The PDK used here is ASAP7 with modified .lib files: the timing, capacitance and power values were changed, while the .lef, .gds and wire RC files are unchanged. All results below are for the modified .lib, and differ from what the original PDK gives.

**src/rtl/bsg_mem_ctrl_pkg.sv**
```systemverilog
// Shared constants and request bundle for the
// 512x64 byte-masked memory request front-end.
package bsg_mem_ctrl_pkg;

  localparam int width_def_c      = 64;
  localparam int els_def_c        = 512;
  localparam int rsp_els_def_c    = 3;
  localparam int addr_width_def_c = $clog2(els_def_c);
  localparam int mask_width_def_c = width_def_c >> 3;

  typedef struct packed {
    logic                        w;
    logic [addr_width_def_c-1:0] addr;
    logic [width_def_c-1:0]      data;
    logic [mask_width_def_c-1:0] mask;
  } mem_req_t;

endpackage

```
**src/rtl/hard_mem_1rw_byte_mask_d512_w64_req_ctrl_if.sv**
```systemverilog
// Request, response and memory-pin bundle of the
// request front-end; slave is the controller side.
interface hard_mem_1rw_byte_mask_d512_w64_req_ctrl_if
  import bsg_mem_ctrl_pkg::*;
#(
  parameter int width_p = width_def_c,
  parameter int els_p   = els_def_c
);

  localparam int addr_width_lp = $clog2(els_p);
  localparam int mask_width_lp = width_p >> 3;

  logic                     v_i;
  logic                     ready_o;
  logic                     w_i;
  logic [addr_width_lp-1:0] addr_i;
  logic [width_p-1:0]       data_i;
  logic [mask_width_lp-1:0] write_mask_i;
  logic                     v_o;
  logic [width_p-1:0]       data_o;
  logic                     yumi_i;
  logic                     mem_v_o;
  logic                     mem_w_o;
  logic [addr_width_lp-1:0] mem_addr_o;
  logic [width_p-1:0]       mem_data_o;
  logic [mask_width_lp-1:0] mem_write_mask_o;
  logic [width_p-1:0]       mem_data_i;

  modport slave (
    input  v_i, w_i, addr_i, data_i,
    input  write_mask_i, yumi_i, mem_data_i,
    output ready_o, v_o, data_o,
    output mem_v_o, mem_w_o, mem_addr_o,
    output mem_data_o, mem_write_mask_o
  );

  modport master (
    output v_i, w_i, addr_i, data_i,
    output write_mask_i, yumi_i, mem_data_i,
    input  ready_o, v_o, data_o,
    input  mem_v_o, mem_w_o, mem_addr_o,
    input  mem_data_o, mem_write_mask_o
  );

endinterface

```
**src/rtl/hard_mem_req_ctrl_rsp_fifo.sv**
```systemverilog
// Circular response FIFO with head/tail pointers
// and an occupancy counter.
module hard_mem_req_ctrl_rsp_fifo
  import bsg_mem_ctrl_pkg::*;
#(
  parameter  int width_p  = width_def_c,
  parameter  int els_p    = rsp_els_def_c,
  localparam int cnt_w_lp = $clog2(els_p + 1)
) (
  input  logic                clk_i,
  input  logic                reset_n_i,
  input  logic                push_i,
  input  logic [width_p-1:0]  data_i,
  input  logic                pop_i,
  output logic                v_o,
  output logic [width_p-1:0]  data_o,
  output logic [cnt_w_lp-1:0] count_o
);

  localparam int ptr_w_lp = $clog2(els_p);

  logic [ptr_w_lp-1:0] head_q, head_d;
  logic [ptr_w_lp-1:0] tail_q, tail_d;
  logic [cnt_w_lp-1:0] count_q, count_d;
  logic                pop;
  logic [width_p-1:0]  mem_q [els_p];

  function automatic logic [ptr_w_lp-1:0] wrap_inc(
    input logic [ptr_w_lp-1:0] p
  );
    return (p == ptr_w_lp'(els_p - 1)) ? '0 : p + 1'b1;
  endfunction

  assign pop = pop_i & (count_q != '0);

  always_comb begin
    head_d  = pop ? wrap_inc(head_q) : head_q;
    tail_d  = push_i ? wrap_inc(tail_q) : tail_q;
    count_d = count_q;
    unique case ({push_i, pop})
      2'b10:   count_d = count_q + 1'b1;
      2'b01:   count_d = count_q - 1'b1;
      default: count_d = count_q;
    endcase
  end

  always_ff @(posedge clk_i or negedge reset_n_i) begin
    if (!reset_n_i) begin
      head_q  <= '0;
      tail_q  <= '0;
      count_q <= '0;
    end else begin
      head_q  <= head_d;
      tail_q  <= tail_d;
      count_q <= count_d;
    end
  end

  // storage is left unreset; v_o qualifies data_o
  always_ff @(posedge clk_i) begin
    if (push_i) mem_q[tail_q] <= data_i;
  end

  assign v_o     = (count_q != '0);
  assign data_o  = mem_q[head_q];
  assign count_o = count_q;

endmodule

```
**src/rtl/hard_mem_1rw_byte_mask_d512_w64_req_ctrl.sv**
```systemverilog
// Request front-end for the 512x64 byte-masked memory:
// drives the wrapper pins and buffers late read data.
module hard_mem_1rw_byte_mask_d512_w64_req_ctrl
  import bsg_mem_ctrl_pkg::*;
#(
  parameter int width_p   = width_def_c,
  parameter int els_p     = els_def_c,
  parameter int rsp_els_p = rsp_els_def_c
) (
  input logic clk_i,
  input logic reset_n_i,
  hard_mem_1rw_byte_mask_d512_w64_req_ctrl_if.slave bus
);

  localparam int addr_width_lp = $clog2(els_p);
  localparam int cnt_w_lp      = $clog2(rsp_els_p + 1);

  logic [cnt_w_lp-1:0]      count;
  logic [cnt_w_lp:0]        occ;
  logic                     ready;
  logic                     fire;
  logic                     rd_pend_q, rd_pend_d;
  logic                     rsp_v;
  logic [width_p-1:0]       rsp_data;
  logic [addr_width_lp-1:0] addr;

  // buffered plus in-flight reads must fit in the FIFO
  assign occ   = {1'b0, count} + {{cnt_w_lp{1'b0}}, rd_pend_q};
  assign ready = reset_n_i & (occ < (cnt_w_lp + 1)'(rsp_els_p));
  assign fire  = bus.v_i & ready;
  assign addr  = bus.addr_i;

  always_comb begin
    rd_pend_d            = fire & ~bus.w_i;
    bus.mem_v_o          = fire & (~bus.w_i | (|bus.write_mask_i));
    bus.mem_w_o          = bus.w_i;
    bus.mem_addr_o       = addr;
    bus.mem_data_o       = bus.data_i;
    bus.mem_write_mask_o = bus.write_mask_i;
  end

  always_ff @(posedge clk_i or negedge reset_n_i) begin
    if (!reset_n_i) rd_pend_q <= 1'b0;
    else            rd_pend_q <= rd_pend_d;
  end

  hard_mem_req_ctrl_rsp_fifo #(
    .width_p (width_p),
    .els_p   (rsp_els_p)
  ) u_rsp_fifo (
    .clk_i     (clk_i),
    .reset_n_i (reset_n_i),
    .push_i    (rd_pend_q),
    .data_i    (bus.mem_data_i),
    .pop_i     (bus.yumi_i),
    .v_o       (rsp_v),
    .data_o    (rsp_data),
    .count_o   (count)
  );

  assign bus.ready_o = ready;
  assign bus.v_o     = rsp_v;
  assign bus.data_o  = rsp_data;

endmodule

```
**src/flat_wrapper.sv**
```systemverilog
// flat-port wrapper written by rule: the top's interface ports become plain ports
module hard_mem_1rw_byte_mask_d512_w64_req_ctrl_flat import bsg_mem_ctrl_pkg::*;
#(
  parameter int width_p   = width_def_c,
  parameter int els_p     = els_def_c,
  parameter int rsp_els_p = rsp_els_def_c
)
  (clk_i, reset_n_i, bus_v_i, bus_w_i, bus_addr_i, bus_data_i, bus_write_mask_i, bus_yumi_i, bus_mem_data_i, bus_ready_o, bus_v_o, bus_data_o, bus_mem_v_o, bus_mem_w_o, bus_mem_addr_o, bus_mem_data_o, bus_mem_write_mask_o);
  hard_mem_1rw_byte_mask_d512_w64_req_ctrl_if #(.width_p(width_p), .els_p(els_p)) bus_i ();
  input logic clk_i;
  input logic reset_n_i;
  input wire logic [$bits(bus_i.v_i)-1:0] bus_v_i;
  input wire logic [$bits(bus_i.w_i)-1:0] bus_w_i;
  input wire logic [$bits(bus_i.addr_i)-1:0] bus_addr_i;
  input wire logic [$bits(bus_i.data_i)-1:0] bus_data_i;
  input wire logic [$bits(bus_i.write_mask_i)-1:0] bus_write_mask_i;
  input wire logic [$bits(bus_i.yumi_i)-1:0] bus_yumi_i;
  input wire logic [$bits(bus_i.mem_data_i)-1:0] bus_mem_data_i;
  output wire logic [$bits(bus_i.ready_o)-1:0] bus_ready_o;
  output wire logic [$bits(bus_i.v_o)-1:0] bus_v_o;
  output wire logic [$bits(bus_i.data_o)-1:0] bus_data_o;
  output wire logic [$bits(bus_i.mem_v_o)-1:0] bus_mem_v_o;
  output wire logic [$bits(bus_i.mem_w_o)-1:0] bus_mem_w_o;
  output wire logic [$bits(bus_i.mem_addr_o)-1:0] bus_mem_addr_o;
  output wire logic [$bits(bus_i.mem_data_o)-1:0] bus_mem_data_o;
  output wire logic [$bits(bus_i.mem_write_mask_o)-1:0] bus_mem_write_mask_o;
  assign bus_i.v_i = bus_v_i;
  assign bus_i.w_i = bus_w_i;
  assign bus_i.addr_i = bus_addr_i;
  assign bus_i.data_i = bus_data_i;
  assign bus_i.write_mask_i = bus_write_mask_i;
  assign bus_i.yumi_i = bus_yumi_i;
  assign bus_i.mem_data_i = bus_mem_data_i;
  assign bus_ready_o = bus_i.ready_o;
  assign bus_v_o = bus_i.v_o;
  assign bus_data_o = bus_i.data_o;
  assign bus_mem_v_o = bus_i.mem_v_o;
  assign bus_mem_w_o = bus_i.mem_w_o;
  assign bus_mem_addr_o = bus_i.mem_addr_o;
  assign bus_mem_data_o = bus_i.mem_data_o;
  assign bus_mem_write_mask_o = bus_i.mem_write_mask_o;
  hard_mem_1rw_byte_mask_d512_w64_req_ctrl #(.width_p(width_p), .els_p(els_p), .rsp_els_p(rsp_els_p)) u_core (.clk_i(clk_i), .reset_n_i(reset_n_i), .bus(bus_i));
endmodule
```
**config.mk**
```make
export PLATFORM = asap7
export DESIGN_NAME = hard_mem_1rw_byte_mask_d512_w64_req_ctrl_flat
export DESIGN_NICKNAME = d
export VERILOG_FILES = /design/src/rtl/bsg_mem_ctrl_pkg.sv /design/src/rtl/hard_mem_1rw_byte_mask_d512_w64_req_ctrl_if.sv /design/src/rtl/hard_mem_req_ctrl_rsp_fifo.sv /design/src/rtl/hard_mem_1rw_byte_mask_d512_w64_req_ctrl.sv /design/src/flat_wrapper.sv
export SDC_FILE = /design/constraint.sdc
export NUM_CORES = 1
export LEC_CHECK = 0
export ABC_AREA = 1
export BUFFER_PORTS_ARGS = -buffer_cell BUFx2_ASAP7_75t_R
export CAP_MARGIN = 5
export CORE_MARGIN = 1
export CORE_UTILIZATION = 40
export CORNER = TC
export DETAILED_ROUTE_END_ITERATION = 8
export GPL_TIMING_DRIVEN = 0
export PLACE_DENSITY = 0.61
export SLEW_MARGIN = 20
export SYNTH_ARGS = -nofsm -noshare
export SYNTH_HDL_FRONTEND = slang
export SYNTH_SLANG_ARGS = --single-unit
export TC_NLDM_LIB_FILES = /design/modified/asap7sc7p5t_AO_RVT_TT_nldm_211120.lib /design/modified/asap7sc7p5t_INVBUF_RVT_TT_nldm_220122.lib /design/modified/asap7sc7p5t_OA_RVT_TT_nldm_211120.lib /design/modified/asap7sc7p5t_SIMPLE_RVT_TT_nldm_211120.lib /design/modified/asap7sc7p5t_SEQ_RVT_TT_nldm_220123.lib
```
**constraint.sdc**
```tcl
# times in ps, capacitances in fF
create_clock -name clk_i -period 480 [get_ports clk_i]
set_input_delay 48 -clock clk_i [delete_from_list [all_inputs] [get_ports clk_i]]
set_output_delay 48 -clock clk_i [all_outputs]
set_load 3 [all_outputs]
```
**asap7_excerpts/config.mk**
```make
# From asap7/config.mk (excerpt)
# The design's config.mk overrides what is set with ?=.
export DONT_USE_CELLS          = *x1p*_ASAP7* *xp*_ASAP7*
export DONT_USE_CELLS          += SDF* ICG*
export IO_PLACER_H             ?= M4
export IO_PLACER_V             ?= M5
export MIN_ROUTING_LAYER       ?= M2
export MIN_CLK_ROUTING_LAYER   ?= M4
export MAX_ROUTING_LAYER       ?= M7
```
**asap7_excerpts/tech.lef**
```lef
# From asap7/lef/asap7_tech_1x_201209.lef (excerpt)
LAYER M1
  TYPE ROUTING ;
  DIRECTION VERTICAL ;
  PITCH 0.036 ;
  WIDTH 0.018 ;
END M1
LAYER M2
  TYPE ROUTING ;
  DIRECTION HORIZONTAL ;
  WIDTH 0.018 ;
  PITCH 0.045 0.036 ;
END M2
LAYER M3
  TYPE ROUTING ;
  DIRECTION VERTICAL ;
  PITCH 0.036 ;
  WIDTH 0.018 ;
END M3
LAYER M4
  TYPE ROUTING ;
  DIRECTION HORIZONTAL ;
  PITCH 0.048 ;
  WIDTH 0.024 ;
END M4
LAYER M5
  TYPE ROUTING ;
  DIRECTION VERTICAL ;
  PITCH 0.048 ;
  WIDTH 0.024 ;
END M5
LAYER M6
  TYPE ROUTING ;
  DIRECTION HORIZONTAL ;
  PITCH 0.064 ;
  WIDTH 0.032 ;
END M6
LAYER M7
  TYPE ROUTING ;
  DIRECTION VERTICAL ;
  PITCH 0.064 ;
  WIDTH 0.032 ;
  TYPE ROUTING ;
  DIRECTION VERTICAL ;
END M7
# From asap7/lef/asap7sc7p5t_28_R_1x_220121a.lef (excerpt)
SITE asap7sc7p5t
  CLASS CORE ;
  SIZE 0.054 BY 0.270 ;
END asap7sc7p5t
```
**asap7_excerpts/setRC.tcl**
```tcl
# From asap7/setRC.tcl (excerpt)
# Resistance in kohm and capacitance in fF, per um of wire. Final timing uses extracted values instead.
set_layer_rc -layer M2 -resistance 4.62311E-02 -capacitance 1.84542E-01
set_layer_rc -layer M3 -resistance 3.63251E-02 -capacitance 1.53955E-01
set_layer_rc -layer M4 -resistance 2.03083E-02 -capacitance 1.89434E-01
set_layer_rc -layer M5 -resistance 1.93005E-02 -capacitance 1.71593E-01
set_layer_rc -layer M6 -resistance 1.18619E-02 -capacitance 1.76146E-01
set_layer_rc -layer M7 -resistance 1.25311E-02 -capacitance 1.47030E-01
set_wire_rc -signal -resistance 3.23151E-02 -capacitance 1.73323E-01
set_wire_rc -clock -resistance 5.13971E-02 -capacitance 1.44549E-01
```
**asap7_excerpts/modified/cells.lib**
```liberty
/* modified .lib (not the original values) */
/* An excerpt, not the whole library; the values are the modified ones that the flow read. Cells:
   for some kinds of gate, the type with the most total area after synthesis of the first run. It
   also covers part of the worst setup path after layout of the first run. Some of that path's arcs
   have their delay table, with only the index points near the path's slews and loads. Of an arc's
   conditions, only those that set its delay on the path are kept. Further tables are examples, with
   their first few index points only. Units and nominal conditions, the same in each file, are given
   once. Other cells, attributes and tables are omitted. */
/* /design/modified/asap7sc7p5t_AO_RVT_TT_nldm_211120.lib (modified) */
library (asap7sc7p5t_AO_RVT_TT_nldm_211120) {
  delay_model : table_lookup;
  capacitive_load_unit (1,ff);
  leakage_power_unit : "1pW";
  time_unit : "1ps";
  voltage_unit : "1V";
  nom_voltage : 0.7;
  lu_table_template (delay_template_7x7_x1) {
    variable_1 : input_net_transition;
    variable_2 : total_output_net_capacitance;
  }
  power_lut_template (power_template_7x7_x1) {
    variable_1 : input_transition_time;
    variable_2 : total_output_net_capacitance;
  }
  cell (AO221x1_ASAP7_75t_R) {
    area : 0.1458;
    leakage_power () {
      value : 197.319;
    }
    pin (Y) {
      direction : output;
      function : "(A1 * A2) + (B1 * B2) + (C)";
      timing () {
        related_pin : "C";
        timing_sense : positive_unate;
        timing_type : combinational;
        when : "(A1 * !A2 * B1 * !B2)";
        cell_fall (delay_template_7x7_x1) {
          index_1 ("10, 20");
          index_2 ("0.72, 1.44, 2.88");
          values ( \
            "35.4663, 39.6409, 46.5477", \
            "38.3167, 42.5104, 49.4064" \
          );
        }
      }
      internal_power () {
        related_pin : "C";
        when : "(!A1 * !A2 * !B1 * !B2)";
        rise_power (power_template_7x7_x1) {
          index_1 ("5, 10, 20");
          index_2 ("0.72, 1.44");
          values ( \
            "0.128732, 0.133908", \
            "0.125639, 0.130593", \
            "0.119623, 0.12314" \
          );
        }
      }
    }
    pin (A1) {
      direction : input;
      capacitance : 0.457753;
    }
    pin (A2) {
      direction : input;
      capacitance : 0.424478;
    }
    pin (B1) {
      direction : input;
      capacitance : 0.502301;
    }
    pin (B2) {
      direction : input;
      capacitance : 0.470405;
    }
    pin (C) {
      direction : input;
      capacitance : 0.467208;
    }
  }
}
/* /design/modified/asap7sc7p5t_INVBUF_RVT_TT_nldm_220122.lib (modified) */
library (asap7sc7p5t_INVBUF_RVT_TT_nldm_211120) {
  lu_table_template (delay_template_7x7_x1) {
    variable_1 : input_net_transition;
    variable_2 : total_output_net_capacitance;
  }
  cell (BUFx2_ASAP7_75t_R) {
    area : 0.0729;
    leakage_power () {
      value : 311.051;
    }
    pin (Y) {
      direction : output;
      function : "A";
      timing () {
        related_pin : "A";
        timing_sense : positive_unate;
        timing_type : combinational;
        cell_fall (delay_template_7x7_x1) {
          index_1 ("20, 40");
          index_2 ("2.88, 5.76");
          values ( \
            "29.501, 35.2171", \
            "36.7638, 42.5763" \
          );
        }
      }
    }
    pin (A) {
      direction : input;
      capacitance : 0.539622;
    }
  }
  cell (BUFx3_ASAP7_75t_R) {
    area : 0.08748;
    pin (Y) {
      direction : output;
      function : "A";
      timing () {
        related_pin : "A";
        timing_sense : positive_unate;
        timing_type : combinational;
        cell_rise (delay_template_7x7_x1) {
          index_1 ("10, 20, 40, 80");
          index_2 ("1.44, 2.88, 5.76, 11.52, 23.04, 46.08");
          values ( \
            "18.8188, 21.4534, 26.094, 34.7673, 51.6649, 85.2579", \
            "22.4392, 25.0477, 29.6571, 38.2373, 55.1411, 88.7378", \
            "28.1898, 30.8759, 35.5625, 44.2508, 61.1366, 94.5727", \
            "35.9516, 38.7839, 43.5139, 52.209, 69.1262, 102.639" \
          );
        }
      }
    }
    pin (A) {
      direction : input;
      capacitance : 0.635886;
    }
  }
  cell (BUFx4f_ASAP7_75t_R) {
    area : 0.11664;
    pin (Y) {
      direction : output;
      function : "A";
      timing () {
        related_pin : "A";
        timing_sense : positive_unate;
        timing_type : combinational;
        cell_rise (delay_template_7x7_x1) {
          index_1 ("20, 40, 80");
          index_2 ("11.52, 23.04");
          values ( \
            "33.8194, 46.5315", \
            "39.6354, 52.498", \
            "47.4328, 60.2661" \
          );
        }
      }
    }
    pin (A) {
      direction : input;
      capacitance : 1.01423;
    }
  }
  cell (INVx1_ASAP7_75t_R) {
    area : 0.04374;
    leakage_power () {
      value : 83.9004;
    }
    pin (Y) {
      direction : output;
      function : "!A";
      timing () {
        related_pin : "A";
        timing_sense : negative_unate;
        timing_type : combinational;
        cell_rise (delay_template_7x7_x1) {
          index_1 ("5, 10");
          index_2 ("0.72, 1.44");
          values ( \
            "10.1535, 14.4666", \
            "12.7881, 17.0754" \
          );
        }
      }
    }
    pin (A) {
      direction : input;
      capacitance : 0.706718;
    }
  }
}
/* /design/modified/asap7sc7p5t_OA_RVT_TT_nldm_211120.lib (modified) */
library (asap7sc7p5t_OA_RVT_TT_nldm_211120) {
  lu_table_template (delay_template_7x7_x1) {
    variable_1 : input_net_transition;
    variable_2 : total_output_net_capacitance;
  }
  cell (OA21x2_ASAP7_75t_R) {
    area : 0.10206;
    leakage_power () {
      value : 250.729;
    }
    pin (Y) {
      direction : output;
      function : "(A1 * B) + (A2 * B)";
      timing () {
        related_pin : "A1";
        timing_sense : positive_unate;
        timing_type : combinational;
        cell_rise (delay_template_7x7_x1) {
          index_1 ("5, 10, 20");
          index_2 ("1.44, 2.88");
          values ( \
            "23.9798, 28.1725", \
            "25.7088, 29.8987", \
            "29.4722, 33.5984" \
          );
        }
      }
    }
    pin (A1) {
      direction : input;
      capacitance : 0.626793;
    }
    pin (A2) {
      direction : input;
      capacitance : 0.660927;
    }
    pin (B) {
      direction : input;
      capacitance : 0.647099;
    }
  }
}
/* /design/modified/asap7sc7p5t_SIMPLE_RVT_TT_nldm_211120.lib (modified) */
library (asap7sc7p5t_SIMPLE_RVT_TT_nldm_211120) {
  lu_table_template (delay_template_7x7_x1) {
    variable_1 : input_net_transition;
    variable_2 : total_output_net_capacitance;
  }
  power_lut_template (power_template_7x7_x1) {
    variable_1 : input_transition_time;
    variable_2 : total_output_net_capacitance;
  }
  cell (AND3x4_ASAP7_75t_R) {
    area : 0.20412;
    leakage_power () {
      value : 378.206;
    }
    pin (Y) {
      direction : output;
      function : "(A * B * C)";
      timing () {
        related_pin : "A";
        timing_sense : positive_unate;
        timing_type : combinational;
        cell_rise (delay_template_7x7_x1) {
          index_1 ("5, 10, 20");
          index_2 ("2.88, 5.76, 11.52");
          values ( \
            "46.0414, 53.734, 66.523", \
            "48.7687, 56.1719, 68.9405", \
            "54.0323, 61.684, 74.4338" \
          );
        }
      }
    }
    pin (A) {
      direction : input;
      capacitance : 0.795929;
    }
    pin (B) {
      direction : input;
      capacitance : 0.762274;
    }
    pin (C) {
      direction : input;
      capacitance : 0.787833;
    }
  }
  cell (NAND2x1_ASAP7_75t_R) {
    area : 0.08748;
    leakage_power () {
      value : 121.343;
    }
    pin (Y) {
      direction : output;
      function : "(!A) + (!B)";
      timing () {
        related_pin : "A";
        timing_sense : negative_unate;
        timing_type : combinational;
        cell_rise (delay_template_7x7_x1) {
          index_1 ("5, 10");
          index_2 ("0.72, 1.44, 2.88");
          values ( \
            "19.4052, 24.9482, 35.7596", \
            "22.613, 28.338, 39.1133" \
          );
        }
      }
    }
    pin (A) {
      direction : input;
      capacitance : 1.15851;
    }
    pin (B) {
      direction : input;
      capacitance : 1.15869;
    }
  }
  cell (NOR2x1_ASAP7_75t_R) {
    area : 0.08748;
    leakage_power () {
      value : 123.915;
    }
    pin (Y) {
      direction : output;
      function : "(!A * !B)";
      timing () {
        related_pin : "A";
        timing_sense : negative_unate;
        timing_type : combinational;
        cell_fall (delay_template_7x7_x1) {
          index_1 ("20, 40, 80");
          index_2 ("0.72, 1.44");
          values ( \
            "16.6664, 20.0407", \
            "22.0932, 26.8277", \
            "29.8734, 35.8784" \
          );
        }
      }
      internal_power () {
        related_pin : "B";
        rise_power (power_template_7x7_x1) {
          index_1 ("5, 10");
          index_2 ("0.72, 1.44");
          values ( \
            "0.28282, 0.288363", \
            "0.273854, 0.282383" \
          );
        }
      }
    }
    pin (A) {
      direction : input;
      capacitance : 1.02139;
    }
    pin (B) {
      direction : input;
      capacitance : 1.03752;
    }
  }
  cell (OR4x1_ASAP7_75t_R) {
    area : 0.10206;
    leakage_power () {
      value : 210.52;
    }
    pin (Y) {
      direction : output;
      function : "(A) + (B) + (C) + (D)";
      timing () {
        related_pin : "A";
        timing_sense : positive_unate;
        timing_type : combinational;
        cell_rise (delay_template_7x7_x1) {
          index_1 ("5, 10");
          index_2 ("0.72, 1.44, 2.88");
          values ( \
            "15.7909, 19.3778, 26.1907", \
            "17.7739, 21.3438, 28.1631" \
          );
        }
      }
    }
    pin (A) {
      direction : input;
      capacitance : 0.673678;
    }
    pin (B) {
      direction : input;
      capacitance : 0.623596;
    }
    pin (C) {
      direction : input;
      capacitance : 0.618988;
    }
    pin (D) {
      direction : input;
      capacitance : 0.640972;
    }
  }
  cell (TIEHIx1_ASAP7_75t_R) {
    area : 0.04374;
    leakage_power () {
      value : 1.79751;
    }
    pin (H) {
      direction : output;
      function : "1";
    }
  }
  cell (XOR2x2_ASAP7_75t_R) {
    area : 0.16038;
    leakage_power () {
      value : 387.658;
    }
    pin (Y) {
      direction : output;
      function : "(A * !B) + (!A * B)";
      timing () {
        related_pin : "A";
        timing_sense : positive_unate;
        timing_type : combinational;
        when : "!B";
        cell_rise (delay_template_7x7_x1) {
          index_1 ("5, 10");
          index_2 ("1.44, 2.88, 5.76");
          values ( \
            "25.0851, 29.3394, 36.6306", \
            "26.3987, 30.6501, 37.9412" \
          );
        }
      }
    }
    pin (A) {
      direction : input;
      capacitance : 0.773503;
    }
    pin (B) {
      direction : input;
      capacitance : 0.816506;
    }
  }
}
/* /design/modified/asap7sc7p5t_SEQ_RVT_TT_nldm_220123.lib (modified) */
library (asap7sc7p5t_SEQ_RVT_TT_nldm_220123) {
  lu_table_template (delay_template_7x7) {
    variable_1 : input_net_transition;
    variable_2 : total_output_net_capacitance;
  }
  power_lut_template (passive_power_template_7x1) {
    variable_1 : input_transition_time;
  }
  cell (DFFASRHQNx1_ASAP7_75t_R) {
    area : 0.37908;
    pin (QN) {
      direction : output;
      function : "IQN";
      timing () {
        related_pin : "CLK";
        timing_sense : non_unate;
        timing_type : rising_edge;
        cell_rise (delay_template_7x7) {
          index_1 ("20, 40");
          index_2 ("0.72, 1.44");
          values ( \
            "99.768, 108.976", \
            "109.643, 118.823" \
          );
        }
      }
    }
    pin (CLK) {
      direction : input;
      capacitance : 0.541592;
    }
    pin (D) {
      direction : input;
      capacitance : 0.657164;
    }
    pin (RESETN) {
      direction : input;
      capacitance : 0.865554;
    }
    pin (SETN) {
      direction : input;
      capacitance : 1.26296;
    }
    ff (IQN,IQNN) {
      clear : "!SETN";
      clocked_on : "CLK";
      next_state : "!D";
      preset : "!RESETN";
    }
  }
  cell (DFFHQNx1_ASAP7_75t_R) {
    area : 0.2916;
    leakage_power () {
      value : 461.771;
    }
    pin (QN) {
      direction : output;
      function : "IQN";
    }
    pin (CLK) {
      direction : input;
      capacitance : 0.555441;
      internal_power () {
        when : "(!D * !QN)";
        fall_power (passive_power_template_7x1) {
          index_1 ("5, 10, 20");
          values ( \
            "0.791895, 0.787159, 0.779018" \
          );
        }
      }
    }
    pin (D) {
      direction : input;
      capacitance : 0.653822;
    }
    ff (IQN,IQNN) {
      clocked_on : "CLK";
      next_state : "!D";
    }
  }
}
```
# results with the modified .lib
* Use of the excerpt's cells after synthesis of the first run
** Instances and area
- DFFHQNx1 :: count 192, area 55.987 µm²
- NOR2x1 :: count 199, area 17.409 µm²
- AO221x1 :: count 64, area 9.331 µm²
- BUFx2 :: count 110, area 8.019 µm²
- OA21x2 :: count 65, area 6.634 µm²
- INVx1 :: count 137, area 5.992 µm²
- NAND2x1 :: count 65, area 5.686 µm²
- DFFASRHQNx1 :: count 7, area 2.654 µm²
- BUFx3 :: count 14, area 1.225 µm²
- XOR2x2 :: count 3, area 0.481 µm²
- AND3x4 :: count 2, area 0.408 µm²
- OR4x1 :: count 2, area 0.204 µm²
- TIEHIx1 :: count 1, area 0.044 µm²
- types not in the excerpt (10) :: count 162, area 18.954 µm²
- all cells :: count 1023, area 133.028 µm²

* Worst setup path after layout of the first run, arc by arc
With extracted wires. A load is pins plus wire; the timer also models wire resistance, so a delay can differ from the table's value at that load.
** Start of the path
- Path type :: register -> output
- Clock arrival at the launching flip-flop :: 100.7 ps
** Arc by arc
- DFFASRHQNx1 :: pins CLK to QN, edges rise to rise, input wire delay 0.0 ps, slew at the input 22.2 ps, fanout 2, load capacitance 1.22 fF, cell delay 107.2 ps, arrival at the output 207.8 ps
- BUFx3 :: pins A to Y, edges rise to rise, input wire delay 0.1 ps, slew at the input 42.1 ps, fanout 3, load capacitance 2.95 fF, cell delay 31.3 ps, arrival at the output 239.2 ps
- BUFx3 :: pins A to Y, edges rise to rise, input wire delay 0.2 ps, slew at the input 15.4 ps, fanout 10, load capacitance 14.57 fF, cell delay 39.8 ps, arrival at the output 279.2 ps
- BUFx4f :: pins A to Y, edges rise to rise, input wire delay 1.6 ps, slew at the input 54.7 ps, fanout 10, load capacitance 12.38 fF, cell delay 42.2 ps, arrival at the output 323.1 ps
- NOR2x1 :: pins A to Y, edges rise to fall, input wire delay 2.3 ps, slew at the input 37.9 ps, fanout 1, load capacitance 0.54 fF, cell delay 20.4 ps, arrival at the output 345.8 ps
- AO221x1 :: pins C to Y, edges fall to fall, input wire delay 0.0 ps, slew at the input 19.3 ps, fanout 1, load capacitance 1.46 fF, cell delay 42.3 ps, arrival at the output 388.1 ps
- BUFx2 :: pins A to Y, edges fall to fall, input wire delay 0.3 ps, slew at the input 20.3 ps, fanout 1, load capacitance 3.22 fF, cell delay 30.2 ps, arrival at the output 418.5 ps
** At the end point
- Arrival :: 418.8 ps
- Data required time :: 432.0 ps
- Slack :: 13.2 ps

# results with the modified .lib
==> results.cfg, run 1 <==
[yosys]
synth_top_area_frac = 0.421
synth_area_leaders = DFFHQNx1 (42%), NOR2x1 (13%), AO221x1 (7.0%)
synth_area_leader_cell = DFFHQNx1
ys_warn_count = 1
syn_area_um2 = 133
async_reset_ff_frac = 0.0352
seq_area_frac_synth = 0.441
ys_ff_latch = 199
synth_cell_types = 23
syn-mean-instance-area_um2 = 0.130
synth_ff_type = DFFHQNx1
yosysMostFrequentCell = NOR2x1
synth_cells = 1023
synthTopCellsByCount = NOR2x1 (199), DFFHQNx1 (192), INVx1 (137)

[floorplan]
core_area_um2 = 329
die-area_um2 = 409
row_count = 67
initial_core_util = 0.404
die_h_um = 20.2
die_w_um = 20.2
pin_count = 299

[global_route]
grt_max_degree = 19
grt.overflow.total = 0
grt_pass1_wl_um = 4670
grt_usage = 0.0897
grt_pass1_vias = 9732

[cts]
cts_tree = done
clk_latency_ps = 101
h-tree-depth = 4
clk_path_buf_depth = 2
cts_buffers = 17
cts.sinks = 199
path_clk_slew_ps = 23
root_buffer = BUFx4

[power_and_ir_drop]
powerDensity_nw_per_um2 = 18700
p_int_mw = 2.29
clkPwrFrac = 0.131
power_frac_seq = 0.427
power.switching_mw = 1.01
power.leakage_nw = 312
peakVddDrop_mv = 4.23
p_sw_frac = 0.306
comb_power_share = 0.442

[drt]
post_drt_wl_per_cell_um = 1.89
drc = 0
drt_iter0_markers = 226
viasPerCell = 6.13
vias = 10070
wl_um = 3100
firstDrtPassIters = 4
final_antenna_net_count = 0

[finish]
drive_gt1_frac = 0.513
fillCellCount = 1785
multi_input_area_um2 = 53.8
n_antenna_cell = 0
area_delta_synth_final_pct = 32.7
fin_util = 0.536
stdcell_area_um2 = 177
regArea_um2 = 58.6
finalNetCount = 1647

[flow_run]
maxCapViolations = 0

[setup_path]
crit_path_end_kind = output port
required_ps = 432
cp.arrival_ps = 419
worstSetupPathType = flop to output port
start_kind = flop
critPathMaxFanout = 10

[timing]
setup_violations = 0
min_period_ps = 467
skew_ps = 7.14
slew_violations = 0
min_period_over_period = 0.973
fmax_mhz = 2140
hold_violations = 0
setup_ws_ps = 13.2
rsz0062_at_grt = true
max_slew_margin = 0.752
worst_pin_slew_ps = 79.5

[worst_hold_path]
hold_path.class = input pin to flop

[placed_design]
gp_congestion = 0.529
dpl_cell_area_um2 = 154
place.detailed.hpwl_um = 2090
dp_slack_ps = 63.3
numPortBuffers = 225

[run_status]
status = finished clean
-- state kept, by name, indices dropped and copies added, names as in the netlist --
register / count
u_core.u_rsp_fifo.count_o: 2
u_core.rd_pend_q: 1
u_core.u_rsp_fifo.tail_q: 2
u_core.u_rsp_fifo.mem_q: 192
u_core.u_rsp_fifo.head_q: 2
-- per-layer routing --
metal	global-route usage	share of wire	vias up	wire length (um)
M1	-	-	4139	-
M6	0	0	0	0
M5	0.0291	0.043	0	133
M4	0.0374	0.092	176	284
M2	0.196	0.40	5209	1250
M3	0.176	0.46	546	1430
M7	0	0	-	0
-- area by class of cell --
type,count,share of cell area
sequential,199,0.332
multi-input combinational,540,0.305
timing repair buffer,449,0.186
buffer,145,0.0855
inverter,138,0.0346
tap,134,0.0221
clock buffer,19,0.0203
clock inverter,13,0.0127
tie,7,0.00173
-- through the flow --
stage          total power, mW  hold WS [ps]  instances  setup TNS (ps)
6_report                  3.30          4.04       1644               0
5_1_grt                   3.39         0.127       1644           -5.33
4_1_cts                   3.28        0.0346       1596           -73.3
3_5_place_dp              2.80          32.5       1388               0
3_3_place_gp              2.80          32.4       1388               0
2_1_floorplan             2.48          10.5       1029               0
-- cells by family (layout without fill, tap and decap cells) --
logic type / Yosys count / after routing / synth area share
buffers and inverters: 283 / 764 / 0.154
AO/OA/AOI/OAI: 264 / 264 / 0.218
XOR/XNOR: 3 / 3 / 0.00362
flip-flops: 199 / 199 / 0.441
other: 1 / 7 / 0.000329
AND/OR/NAND/NOR: 273 / 273 / 0.183
-- cell usage in the layout, fill, tap and decap left out, drive strengths merged --
cell type  instances
AND3               2
CKINVDC            4
OR3                1
AOI21              2
DFFHQN           192
AO21             131
OR4                2
OA21              65
TIEHI              7
OAI21              2
AND2               1
NOR2             199
NOR3               3
NAND2             65
XOR2               3
AO221             64
BUF              613
INV              147
DFFASRHQN          7
-- worst max-delay path, stage by stage (launching register included) --
cell and delay [ps]:
DFFASRHQNx1 107, BUFx3 31, BUFx3 40, BUFx4f 42, NOR2x1 20, AO221x1 42
BUFx2 30
-- power groups by stage --
stage | logic, mW | clock network, mW | registers [mW]
after floorplan | 1.05 | 0 | 1.43
after global placement | 1.35 | 0 | 1.44
after detailed placement | 1.36 | 0 | 1.44
after CTS | 1.43 | 0.436 | 1.41
after global routing | 1.52 | 0.450 | 1.42
final | 1.46 | 0.432 | 1.41
-- worst paths after layout --
kind                       cells past startpoint                        start                              to  slack, ps
max reg2reg                                    8             u_core.rd_pend_q  u_core.u_rsp_fifo.mem_q[0][54]         98
min reg2reg                                    1  u_core.u_rsp_fifo.tail_q[0]     u_core.u_rsp_fifo.tail_q[0]        106
max in group asynchronous                      6                    reset_n_i    u_core.u_rsp_fifo.count_o[0]        440
min                                            4           bus_mem_data_i[43]  u_core.u_rsp_fifo.mem_q[0][43]          4
max                                            6  u_core.u_rsp_fifo.head_q[1]                  bus_data_o[33]         13
min in group asynchronous                      6                    reset_n_i    u_core.u_rsp_fifo.count_o[1]          5
-- what timing repair did --
item	4_1_cts	5_1_grt
resized for setup	13	21
hold buffers	171	44
endpoints found under the hold margin	203	101
gates cloned	0	1
pin swaps	0	1
endpoints found under the setup margin	60	60
setup buffers	5	3
Note: power is estimated with default switching activity, not from simulation.
==> run 2, diff against run 1 <==
- RECOVER_POWER: default -> 100
# results with the modified .lib
==> run 2 against run 1 <==
Against the previous run:
- fmax increased by 0.22%
- register-to-register slack got worse by 74 ps
- flip-flop and latch count unchanged
- via count increased by 0.81%
- critical endpoint is now bus_data_o[21]
- worst setup slack improved by 1.0 ps
- utilization decreased by 0.78 points
- clock-buffer cell count unchanged
- die area unchanged
- largest power group unchanged
==> results.cfg, run 2 (synthesis results as in run 1) <==
[setup_path]
path_cells = BUFx3, BUFx3, BUFx4f, NOR2x1, AO221x1, BUFx2
cp_slowest_cell = DFFASRHQNx1
critPathMaxFanout = 10
r2r-start = u_core.rd_pend_q
worstSetupPathType = flop to output port
r2r_end = u_core.u_rsp_fifo.mem_q[2][40]
crit_path_end_kind = output port
required_ps = 432
crit_path_frequent_cell = BUFx3
startpoint = u_core.u_rsp_fifo.head_q[1]
cp.arrival_ps = 418
start_kind = flop
r2r_slack_ps = 24
r2r_cells = 8
cpPeakStageDelay_ps = 107

[placed_design]
place.detailed.hpwl_um = 2090
dp_slack_ps = 63.3
dpl_cell_area_um2 = 154
numPortBuffers = 225
dp.cells = 1388
gp_congestion = 0.529

[drt]
vias = 10152
post_drt_wl_per_cell_um = 1.89
wl_um = 3100
drc = 0
final_antenna_net_count = 0
viasPerCell = 6.18
routed-wl-m3_um = 1430
firstDrtPassIters = 4
drt_iter0_markers = 223
wl_m4_um = 284
highest_layer = M5
drt-m2-wl_um = 1250

[finish]
fillCellCount = 1806
final_common_cell = BUFx2
drive_gt1_frac = 0.511
largest_register_ffs = 192
stdcell_area_um2 = 174
mostFrequentLayoutCells = BUFx2 (562), NOR2x1 (199), DFFHQNx1 (192), INVx1 (137), AO21x2 (76)
n_antenna_cell = 0
finalNetCount = 1647
area_delta_synth_final_pct = 30.8
final_cells = 1644
regMostFlops = u_core.u_rsp_fifo.mem_q

[floorplan]
row_count = 67
pin_count = 299
core_area_um2 = 329
die-area_um2 = 409
die_w_um = 20.2
die_h_um = 20.2
initial_core_util = 0.404

[power_and_ir_drop]
power_mw = 3.28
powerDensity_nw_per_um2 = 18900
power.leakage_nw = 293
peakVddDrop_mv = 4.22

[global_route]
grt_pass1_vias = 9732
grt_pass1_wl_um = 4670
grt_max_degree = 19
grt.overflow.total = 0
grt_usage = 0.0897

[cts]
path_clk_slew_ps = 23
clk_path_buf_depth = 2
cts_tree = done
h-tree-depth = 4
cts.sinks = 199
cts_buffers = 17
clk_latency_ps = 100
root_buffer = BUFx4

[timing]
skew_ps = 6.35
setup_violations = 0
worst_pin_slew_ps = 97.7
rsz0062_at_grt = true
min_period_ps = 466
fmax_mhz = 2150
slew_violations = 0
min_period_over_period = 0.970
max_slew_margin = 0.695
hold_violations = 0
setup_ws_ps = 14.2
fin_hold_ws_ps = 3.65

[worst_hold_path]
hold-path-endpoint = u_core.u_rsp_fifo.mem_q[0][43]
holdPathStages = 4
hold_path_startpoint = bus_mem_data_i[43]
hold_path.class = input pin to flop

[flow_run]
maxCapViolations = 0

[run_status]
status = finished clean
## run 2: cell type report
cell class	instances	area, um^2	area share
sequential	199	58.6	0.337
multi-input combinational	540	53.6	0.308
timing repair buffer	449	32.8	0.188
buffer	145	12.9	0.0741
inverter	138	6.05	0.0348
tap	134	3.91	0.0225
clock buffer	19	3.59	0.0206
clock inverter	13	2.25	0.0129
tie	7	0.306	0.00176
## run 2: how the worst max path moves through the flow
stage                                       end  depth (start not counted)
finish                           bus_data_o[21]                          6
global route                      bus_data_o[4]                          5
CTS                              bus_data_o[20]                          5
detailed placement  u_core.u_rsp_fifo.tail_q[1]                          5
global placement    u_core.u_rsp_fifo.tail_q[1]                          5
floorplan           u_core.u_rsp_fifo.tail_q[1]                          5
## run 2: layer usage
| layer | track usage | vias to the layer above |
|---|---|---|
| M1 | - | 4139 |
| M2 | 0.196 | 5288 |
| M3 | 0.176 | 545 |
| M4 | 0.0374 | 180 |
| M5 | 0.0291 | 0 |
| M6 | 0 | 0 |
| M7 | 0 | - |
## run 2: stage by stage
stage               TNS [ps]   util
floorplan                  0      -
global placement           0  0.467
detailed placement         0  0.467
CTS                    -73.3  0.524
global route           -5.33  0.529
finish                     0  0.529
## run 2: power breakdown
part	leakage (nW)	switching (mW)	total [mW]	internal [mW]
Clock	14.9	0.224	0.431	0.207
Sequential	90.2	0.172	1.41	1.23
Combinational	188	0.609	1.44	0.833
## run 2: what timing repair did
action                                 in CTS  in global routing
endpoints found under the hold margin     203                101
setup endpoints to repair                  60                 60
cloned                                      0                  1
setup buffers                               5                  3
hold buffers                              171                 44
gates resized for setup                    13                 21
pin swaps                                   0                  1
## run 2: critical path, delay by kind of cell, from the launching register on
| kind | cells | cell delay (ps) |
|---|---|---|
| buffers and inverters | 4 | 143 |
| flip-flops | 1 | 107 |
| AO/OA/AOI/OAI | 1 | 41 |
| AND/OR/NAND/NOR | 1 | 20 |
